[src/rtl/clkdiv_prog.sv]
// Programmable multi-channel clock divider with 50% duty, glitch-free reload.
// Ports: clk, rst (sync, active-high), en/load per channel, div_in packed
// divisors, out divided clocks, tick one-cycle pulse after each out rise.
module clkdiv_prog #(
  parameter int CH       = 2,
  parameter int WIDTH    = 8,
  parameter int DIV_INIT = 7
) (
  input  logic                  clk,
  input  logic                  rst,
  input  logic [CH-1:0]         en,
  input  logic [CH*WIDTH-1:0]   div_in,
  input  logic [CH-1:0]         load,
  output logic [CH-1:0]         out,
  output logic [CH-1:0]         tick
);

  typedef enum logic {ST_IDLE, ST_RUN} state_t;

  localparam logic [WIDTH-1:0] DRAW  = WIDTH'(DIV_INIT);
  localparam logic [WIDTH-1:0] DINIT =
    (DRAW < WIDTH'(2)) ? WIDTH'(2) : DRAW;

  function automatic logic [WIDTH-1:0] clamp(
    input logic [WIDTH-1:0] v
  );
    return (v < WIDTH'(2)) ? WIDTH'(2) : v;
  endfunction

  for (genvar i = 0; i < CH; i++) begin : g_ch
    state_t           st, st_n;
    logic [WIDTH-1:0] d, d_n;
    logic [WIDTH-1:0] p, p_n;
    logic [WIDTH-1:0] cnt, cnt_n;
    logic [WIDTH-1:0] din;
    logic             pend, pend_n;
    logic             bound;
    logic             ph, ph_n;
    logic             trim, trim_n;
    logic             ntrim;
    logic             tk, tk_n;
    logic [WIDTH:0]   half;

    assign din = clamp(div_in[i*WIDTH +: WIDTH]);

    always_comb begin
      st_n   = st;
      d_n    = d;
      p_n    = p;
      pend_n = pend;
      cnt_n  = cnt;
      bound  = (st == ST_RUN) && (cnt == d - 1'b1);
      unique case (st)
        ST_IDLE: begin
          if (load[i]) d_n = din;
          if (en[i]) begin
            st_n  = ST_RUN;
            cnt_n = '0;
          end
        end
        ST_RUN: begin
          if (bound) begin
            cnt_n = '0;
            // a load landing on the boundary wins over an older pending value
            if (load[i]) begin
              d_n    = din;
              pend_n = 1'b0;
            end else if (pend) begin
              d_n    = p;
              pend_n = 1'b0;
            end
            if (!en[i]) st_n = ST_IDLE;
          end else begin
            cnt_n = cnt + 1'b1;
            if (load[i]) begin
              p_n    = din;
              pend_n = 1'b1;
            end
          end
        end
      endcase
      // ph is high for ceil(D/2) cycles; for odd D the last of those
      // cycles is cut in half by the negedge copy of trim
      half   = ({1'b0, d_n} + 1'b1) >> 1;
      ph_n   = (st_n == ST_RUN) && ({1'b0, cnt_n} < half);
      trim_n = (st_n == ST_RUN) && d_n[0] &&
               ({1'b0, cnt_n} == half - 1'b1);
      tk_n   = (st == ST_RUN) && (cnt == '0);
    end

    always_ff @(posedge clk) begin
      if (rst) begin
        st   <= ST_IDLE;
        d    <= DINIT;
        p    <= DINIT;
        pend <= 1'b0;
        cnt  <= '0;
        ph   <= 1'b0;
        trim <= 1'b0;
        tk   <= 1'b0;
      end else begin
        st   <= st_n;
        d    <= d_n;
        p    <= p_n;
        pend <= pend_n;
        cnt  <= cnt_n;
        ph   <= ph_n;
        trim <= trim_n;
        tk   <= tk_n;
      end
    end

    // trim is cleared by reset, so this copy clears on the next negedge
    always_ff @(negedge clk) begin
      ntrim <= trim;
    end

    assign out[i]  = ph & ~ntrim;
    assign tick[i] = tk;
  end

endmodule

[config.mk]
export PLATFORM = ihp-sg13g2
export DESIGN_NAME = clkdiv_prog
export DESIGN_NICKNAME = d
export VERILOG_FILES = /design/src/rtl/clkdiv_prog.sv
export SDC_FILE = /design/constraint.sdc
export NUM_CORES = 1
export LEC_CHECK = 0
export BUFFER_PORTS_ARGS = -buffer_cell sg13g2_buf_4
export CORE_UTILIZATION = 41
export DETAILED_ROUTE_END_ITERATION = 6
export MAX_ROUTING_LAYER = Metal4
export PLACE_DENSITY_LB_ADDON = 0.08
export SETUP_SLACK_MARGIN = 0.02
export SYNTH_ARGS = -nofsm -noshare
export SYNTH_HDL_FRONTEND = slang
export SYNTH_SLANG_ARGS = --single-unit
[constraint.sdc]
create_clock -name clk -period 4.7 [get_ports clk]
set_clock_uncertainty 0.15 [all_clocks]
set_input_delay 0.47 -clock clk [delete_from_list [all_inputs] [get_ports clk]]
set_output_delay 0.47 -clock clk [all_outputs]
set_load 0.02 [all_outputs]
=== After elaboration in Yosys (flattened, before gate mapping) ===
Index checks and enable logic that the tools add are counted.
W data, S select, Z words.

* Input bits: 22
* Flip-flop bits (word level): 60
* Output and inout port bits: 4

* Equality and inequality tests: 4
* $add $sub $neg: 8
* Multiplexer cells: 28
* Reduce and logical (&&, ||, !) cells: 18
* Bitwise gates (word level): 8
* Magnitude comparators: 4

{| class="wikitable"
|+ Operator list
! operator !! count
|-
| $mux W8 || 14
|-
| $pmux W8 S2 || 4
|-
| $add A8 B1 Y9 const B || 2
|-
| $eq A8 B9 Y1 || 2
|-
| $sub A8 B1 Y9 const B || 2
|-
| $add A8 B1 Y8 const B || 2
|-
| $eq A8 B8 Y1 || 2
|-
| $logic_not A8 Y1 || 2
|-
| $lt A8 B2 Y1 const B || 2
|-
| $lt A8 B8 Y1 || 2
|-
| $sub A8 B1 Y8 const B || 2
|-
| $logic_and A1 B1 Y1 || 10
|-
| $mux W1 || 8
|-
| $not A1 Y1 || 6
|-
| $reduce_and A3 Y1 || 2
|-
| $pmux W1 S2 || 2
|-
| $reduce_and A2 Y1 || 2
|-
| $reduce_bool A2 Y1 || 2
|-
| $and A1 B1 Y1 || 2
|}

=== Logic depth before layout (Yosys ltp) ===
Gate-level depths: netlist of run 1.

* Word-level depth: 9
* Gate-level depth with buffers: 17
* Gate-level depth less buffers: 12

==> results_dict.tcl, run 1 <==
set metrics [dict create \
    drc 0 \
    hold_viol_final 0 \
    die_w_um 184 \
    row_count 38 \
    ys_top_cells_by_count "nor2_1 (67), nand2_1 (64), dfrbpq_1 (60), a21oi_1 (47), o21ai_1 (44)" \
    grt_max_degree 17 \
    start_util_pct 42.6 \
    gr-total-overflow 0 \
    cts_resized 0 \
    drtIter0Drc 222 \
    power.internal_mw 1.36 \
    port_buffers 25 \
    ys_top_cells_by_area "dfrbpq_1 (32%), nor2_1 (5.4%), nand2_1 (5.1%), a21oi_1 (4.7%), o21ai_1 (4.4%)" \
    cts_buffer_depth 2 \
    path_cells "nor2b_1, buf_4" \
    grt_antenna_before_repair 0 \
    violations "max-fanout violations" \
    dr.pass1.iters 4 \
    setup_violations 0 \
    slew_violations 0 \
    path_buf_inv 1 \
    critical_path.max_fanout 1 \
    p_clk_share_pct 40.8 \
    dieArea_mm2 0.0338 \
    wirelength_mm 18.6 \
    ys_types 38 \
    viasPerCell 6.21 \
    pre_cts_ws_ns 1.41 \
    reg2reg_depth 12 \
    p_seq_share_pct 42.2 \
    end_kind "output pin" \
    drive_gt1_share_pct 7.50 \
    min_path_type "register to register" \
    synth.avg_cell_area_um2 13.5 \
    status "finished with violations" \
    cts.clk_slew.worst_paths_ns 0.03 \
    syn_inst 671 \
    drv_fanout 1 \
    cts_max_level 4 \
    vias 4638 \
    fin_util_pct 47.8 \
    netlist_area_mm2 0.00908 \
    final_nets 766 \
    arrival_ns 2.98 \
    grt_pass1_vias 4821 \
    slowest_stage "dfrbpq_1" \
    cts_tree "built" \
    drv_cap 0 \
    clock_latency_ns 0.29 \
    cts_sinks 60 \
    ir_drop_mv 2.47 \
    cts_buffers 17 \
    ctsHoldBuffers 0 \
    seqCellArea_mm2 0.00294 \
    synth_seq_area_share_pct 32.4 \
    yosys_warnings 1 \
    synth.most_common_cell "nor2_1" \
    antenna_cells 0 \
    cts_setup_buffers 0 \
    multi_input_area_mm2 0.00533 \
    clock-root-buffer "buf_8" \
    core_mm2 0.0213 \
    fillCellCount 1331 \
    gp_congestion 0.615 \
    tap_cells 0 \
    maxSlewHeadroom_pct 74.9 \
    synth_ff_type "dfrbpq_1" \
    area_growth_pct 12.3 \
    cp_num_cells 2 \
    fin_ws_ns 1.10 \
    crit_family "flip-flops" \
    grt_pass1_wl_mm 30.0 \
    slowest_delay_ns 0.16 \
    synth.top_cell.area_share_pct 32.4 \
    tightest_slew_ns 0.629 \
    grt_usage_pct 10.6 \
    critical_path_class "register to output pin" \
    hold_depth 2 \
    io_pins 26 \
    combPwrFrac_pct 17.1 \
    die_h_um 184 \
    required_ns 4.08 \
    ys_seq_elements 60 \
    cellPowerDensity_mw_per_mm2 173 \
    wl_per_cell_um 24.9 \
    critPathLaunchType "register" \
    p_leak_nw 738 \
    netSwitchingPower_uw 407 \
    yosysTopAreaCell "dfrbpq_1" \
    rsz0062_at_grt "no" \
    switching_share_pct 23.0 \
    ant_nets 0 \
    tns_ns 0 \
    post-dp-hpwl_mm 14.8 \
]
## cell families (layout without fill, tap and decap cells)
| group | after synthesis | count (layout) | synth area share [%] |
|---|---|---|---|
| buffers and inverters | 83 | 100 | 8.80 |
| AO/OA/AOI/OAI | 152 | 152 | 17.6 |
| other | 1 | 60 | 0.0800 |
| multiplexers | 23 | 23 | 4.64 |
| flip-flops | 60 | 60 | 32.4 |
| AND/OR/NAND/NOR | 324 | 324 | 32.0 |
| XOR/XNOR | 28 | 28 | 4.48 |
## flip-flops by register name, indices dropped and copies added, names as in the netlist
register and flops:
g_ch.tk 2, g_ch.p 16, g_ch.ph 2, g_ch.ntrim 2, g_ch.trim 2, g_ch.d 16, g_ch.st 2, g_ch.pend 2
g_ch.cnt 16
## worst reg2reg max path, stage by stage (launching register included)
cell	delay, ns
dfrbpq_1	0.22
nor4_2	0.27
mux2_1	0.17
nand4_1	0.14
a22oi_1	0.33
nand3_1	0.29
a221oi_1	0.60
nand4_1	0.50
a221oi_1	0.23
nand2_1	0.12
a21oi_2	0.07
or4_1	0.10
and3_1	0.11
## metrics by stage
stage	instances	total power [mW]	cell area (µm²)	hold WS [ns]
floorplan	730	1.00	9500	0.131
global placement	724	1.04	9410	0.148
detailed placement	724	1.05	9410	0.150
CTS	747	1.78	10200	0.158
global route	747	1.84	10200	0.178
finish	747	1.77	10200	0.153
## power groups by stage
stage               clock network, mW  registers, mW  logic [mW]
floorplan                     0.00252          0.738       0.259
global placement              0.00252          0.751       0.292
detailed placement            0.00252          0.751       0.296
CTS                             0.736          0.746       0.298
global route                    0.759          0.749       0.335
finish                          0.720          0.745       0.301
## final cells by class
cell class / count / area share, %
Clock inverter: 6 / 0.321
Tie cell: 60 / 4.27
Sequential cell: 60 / 28.8
Multi-Input combinational cell: 527 / 52.3
Timing Repair Buffer: 54 / 5.63
Clock buffer: 18 / 7.43
Inverter: 22 / 1.19
## layer usage
metal	share of wire [%]	global-route usage [%]	wire length (µm)
Metal4	2.3	0.120	432
Metal2	46	16.7	8630
Metal3	51	14.1	9510
Metal5	0	-	0
## layout by cell type, fill, tap and decap left out
cell type   n
a21o_1     16
a21oi_1    47
a21oi_2     1
a221oi_1   22
a22oi_1    22
and2_1     27
and3_1     12
and4_1      2
and4_2      1
buf_1      30
buf_16     16
buf_4      25
buf_8       1
dfrbpq_1   60
inv_1      27
inv_2       1
mux2_1     21
mux2_2      2
nand2_1    64
nand2b_1   29
nand3_1    22
nand3b_1    6
nand4_1     8
nor2_1     67
nor2_2      2
nor2b_1    31
nor3_1     16
nor3_2      1
nor4_1     13
nor4_2      3
o21ai_1    44
or2_1      14
or2_2       1
or3_2       2
or4_1       3
tiehi      60
xnor2_1    18
xor2_1     10
## path summary, 6_finish.rpt
kind | from | end | slack [ns]
worst max-delay path | g_ch[1].ntrim | out[1] | 1.10
worst min-delay path | g_ch[1].p[7] | g_ch[1].p[7] | 0.15
worst max register to register | g_ch[1].d[1] | g_ch[1].ph | 1.30
worst min register to register | g_ch[1].p[7] | g_ch[1].p[7] | 0.15
No activity file was read; power rests on OpenSTA's default activity.
==> run 2, diff against run 1 <==
- clock period: 4.7 -> 3 ns (I/O delays scaled with it)
==> run 2 against run 1 <==
  * The run still ends with max-fanout violations unresolved
  * Worst hold slack got worse by 0.12 ns
  * Die area is the same
  * Via count up 2.6%
  * Clock power rose by 58%
  * Cell area is 1.2% higher
==> results_dict.tcl, run 2 (synthesis gave the netlist of run 1 again) <==
set metrics [dict create \
    status "finished with violations" \
    violations "max-fanout violations" \
    drtIter0Drc 207 \
    wirelength_mm 18.9 \
    gp_congestion 0.617 \
    cellPowerDensity_mw_per_mm2 271 \
    critical_path.max_fanout 5 \
    grt_usage_pct 10.7 \
    drive_gt1_share_pct 7.61 \
    maxSlewHeadroom_pct 81.1 \
    critPathLaunchType "register" \
    dr.pass1.iters 4 \
    hold_depth 3 \
    worstHoldStart "div_in[7]" \
    row_count 38 \
    hold_viol_final 0 \
    p_leak_nw 732 \
    tap_cells 0 \
    grt_antenna_before_repair 0 \
    mostFrequentLayoutCells "nor2_1 (67), nand2_1 (64), dfrbpq_1 (60), tiehi (60), a21oi_1 (47)" \
    ant_nets 0 \
    cts_buffers 17 \
    fin_util_pct 48.4 \
    final_area_mm2 0.0103 \
    rsz0062_at_grt "yes" \
    vias 4758 \
    netSwitchingPower_uw 649 \
    drv_fanout 1 \
    start_util_pct 42.6 \
    drv_cap 0 \
    area_growth_pct 13.6 \
    cts.clk_slew.worst_paths_ns 0.03 \
    cts_sinks 60 \
    grt_pass1_wl_mm 30.3 \
    setup_violations 0 \
    wl_per_cell_um 24.8 \
    combPwrFrac_pct 17.2 \
    dieArea_mm2 0.0338 \
    reg2reg_to "g_ch[1].trim" \
    fin_crit_sh_pct 93.0 \
    final_nets 780 \
    switching_share_pct 23.3 \
    r2r_start "g_ch[1].d[1]" \
    p_total_mw 2.79 \
    ctsHoldBuffers 0 \
    cts_buffer_depth 2 \
    post-dp-hpwl_mm 14.9 \
    period_minus_slack_ns 2.79 \
    p_seq_share_pct 41.9 \
    grt_max_degree 17 \
    tightest_slew_ns 0.473 \
    required_ns 3.03 \
    cts_max_level 4 \
    min_path_type "input port to register" \
    clock_latency_ns 0.29 \
    viasPerCell 6.24 \
    ir_drop_mv 5.59 \
    die_w_um 184 \
    gr-total-overflow 0 \
    reg2reg_depth 12 \
    final_common_cell "nor2_1" \
    arrival_ns 2.82 \
    layout_top_registers "g_ch.cnt x16, g_ch.d x16, g_ch.p x16" \
    tns_ns 0 \
    die_h_um 184 \
    core_mm2 0.0213 \
    clock-root-buffer "buf_8" \
    end_kind "register" \
    port_buffers 25 \
    grt_pass1_vias 4865 \
    cts_tree "built" \
    fmaxAchievable_mhz 358 \
    dpl_cell_area_mm2 0.00949 \
    io_pins 26 \
    slew_violations 0 \
    drc 0 \
    critical_path_class "register to register" \
    holdPathEnd "g_ch[0].p[7]" \
    fillCellCount 1311 \
    antenna_cells 0 \
    ff2ff_setup_slack_ns 0.21 \
    p_clk_share_pct 40.9 \
    power.internal_mw 2.14 \
]
## run 2: cell count changes in the layout (fill, tap and decap cells not counted), sizes merged
cell  before  now
buf       72   87
## run 2: worst max-delay path by stage
stage / start / end / slack (ns) / cells after the start
after global routing: g_ch[1].cnt[2] / g_ch[1].trim / 0.008 / 12
final: g_ch[1].d[1] / g_ch[1].trim / 0.21 / 12
after detailed placement: g_ch[1].d[1] / g_ch[1].trim / 0.07 / 13
after floorplan: g_ch[1].d[1] / g_ch[1].ph / 0.65 / 13
after CTS: g_ch[1].d[2] / g_ch[1].trim / 0.04 / 13
after global placement: g_ch[1].d[1] / g_ch[1].trim / 0.10 / 13
## run 2: timing repair
action,in CTS,in global routing
endpoints found under the setup margin,0,3
hold endpoints to repair,0,0
gates resized for setup,0,1
setup buffers,0,3
## run 2: through the flow
stage	setup WS (ns)	hold WS (ns)	instances
after floorplan	0.647	0.131	730
after global placement	0.105	0.144	735
after detailed placement	0.0670	0.151	735
after CTS	0.0430	0.00497	759
after global routing	0.00838	0.0124	762
final	0.210	0.0342	762
## run 2: final cells by class
class	count	area (µm²)	share of cell area, %
Multi-Input combinational cell	527	5340	51.8
Sequential cell	60	2940	28.5
Clock buffer	19	764	7.41
Timing Repair Buffer	68	677	6.57
Tie cell	60	435	4.22
Inverter	22	122	1.18
Clock inverter	6	32.7	0.317
## run 2: per-layer routing
| metal | up-vias | part of all wire [%] | wire length (µm) | global-route usage, % |
|---|---|---|---|---|
| Metal1 | 2486 | - | - | - |
| Metal2 | 2178 | 47 | 8870 | 16.9 |
| Metal3 | 94 | 51 | 9650 | 14.2 |
| Metal4 | 0 | 2.1 | 395 | 0 |
| Metal5 | - | 0 | 0 | - |
## run 2: power by group through the flow
stage / clock, mW / combinational (mW) / sequential (mW)
after floorplan: 0.00395 / 0.406 / 1.16
after global placement: 0.00395 / 0.465 / 1.18
after detailed placement: 0.00395 / 0.471 / 1.18
after CTS: 1.16 / 0.473 / 1.17
after global routing: 1.20 / 0.533 / 1.18
final: 1.14 / 0.479 / 1.17
## run 2: critical path, cell delays in order, from the launching register on
cell	delay, ns
dfrbpq_1	0.22
nor4_2	0.27
mux2_1	0.17
nand4_1	0.15
a22oi_1	0.25
nand3_1	0.24
a221oi_1	0.32
nand4_1	0.32
nor2b_1	0.17
nor4_1	0.09
o21ai_1	0.10
a21oi_1	0.12
and2_1	0.10
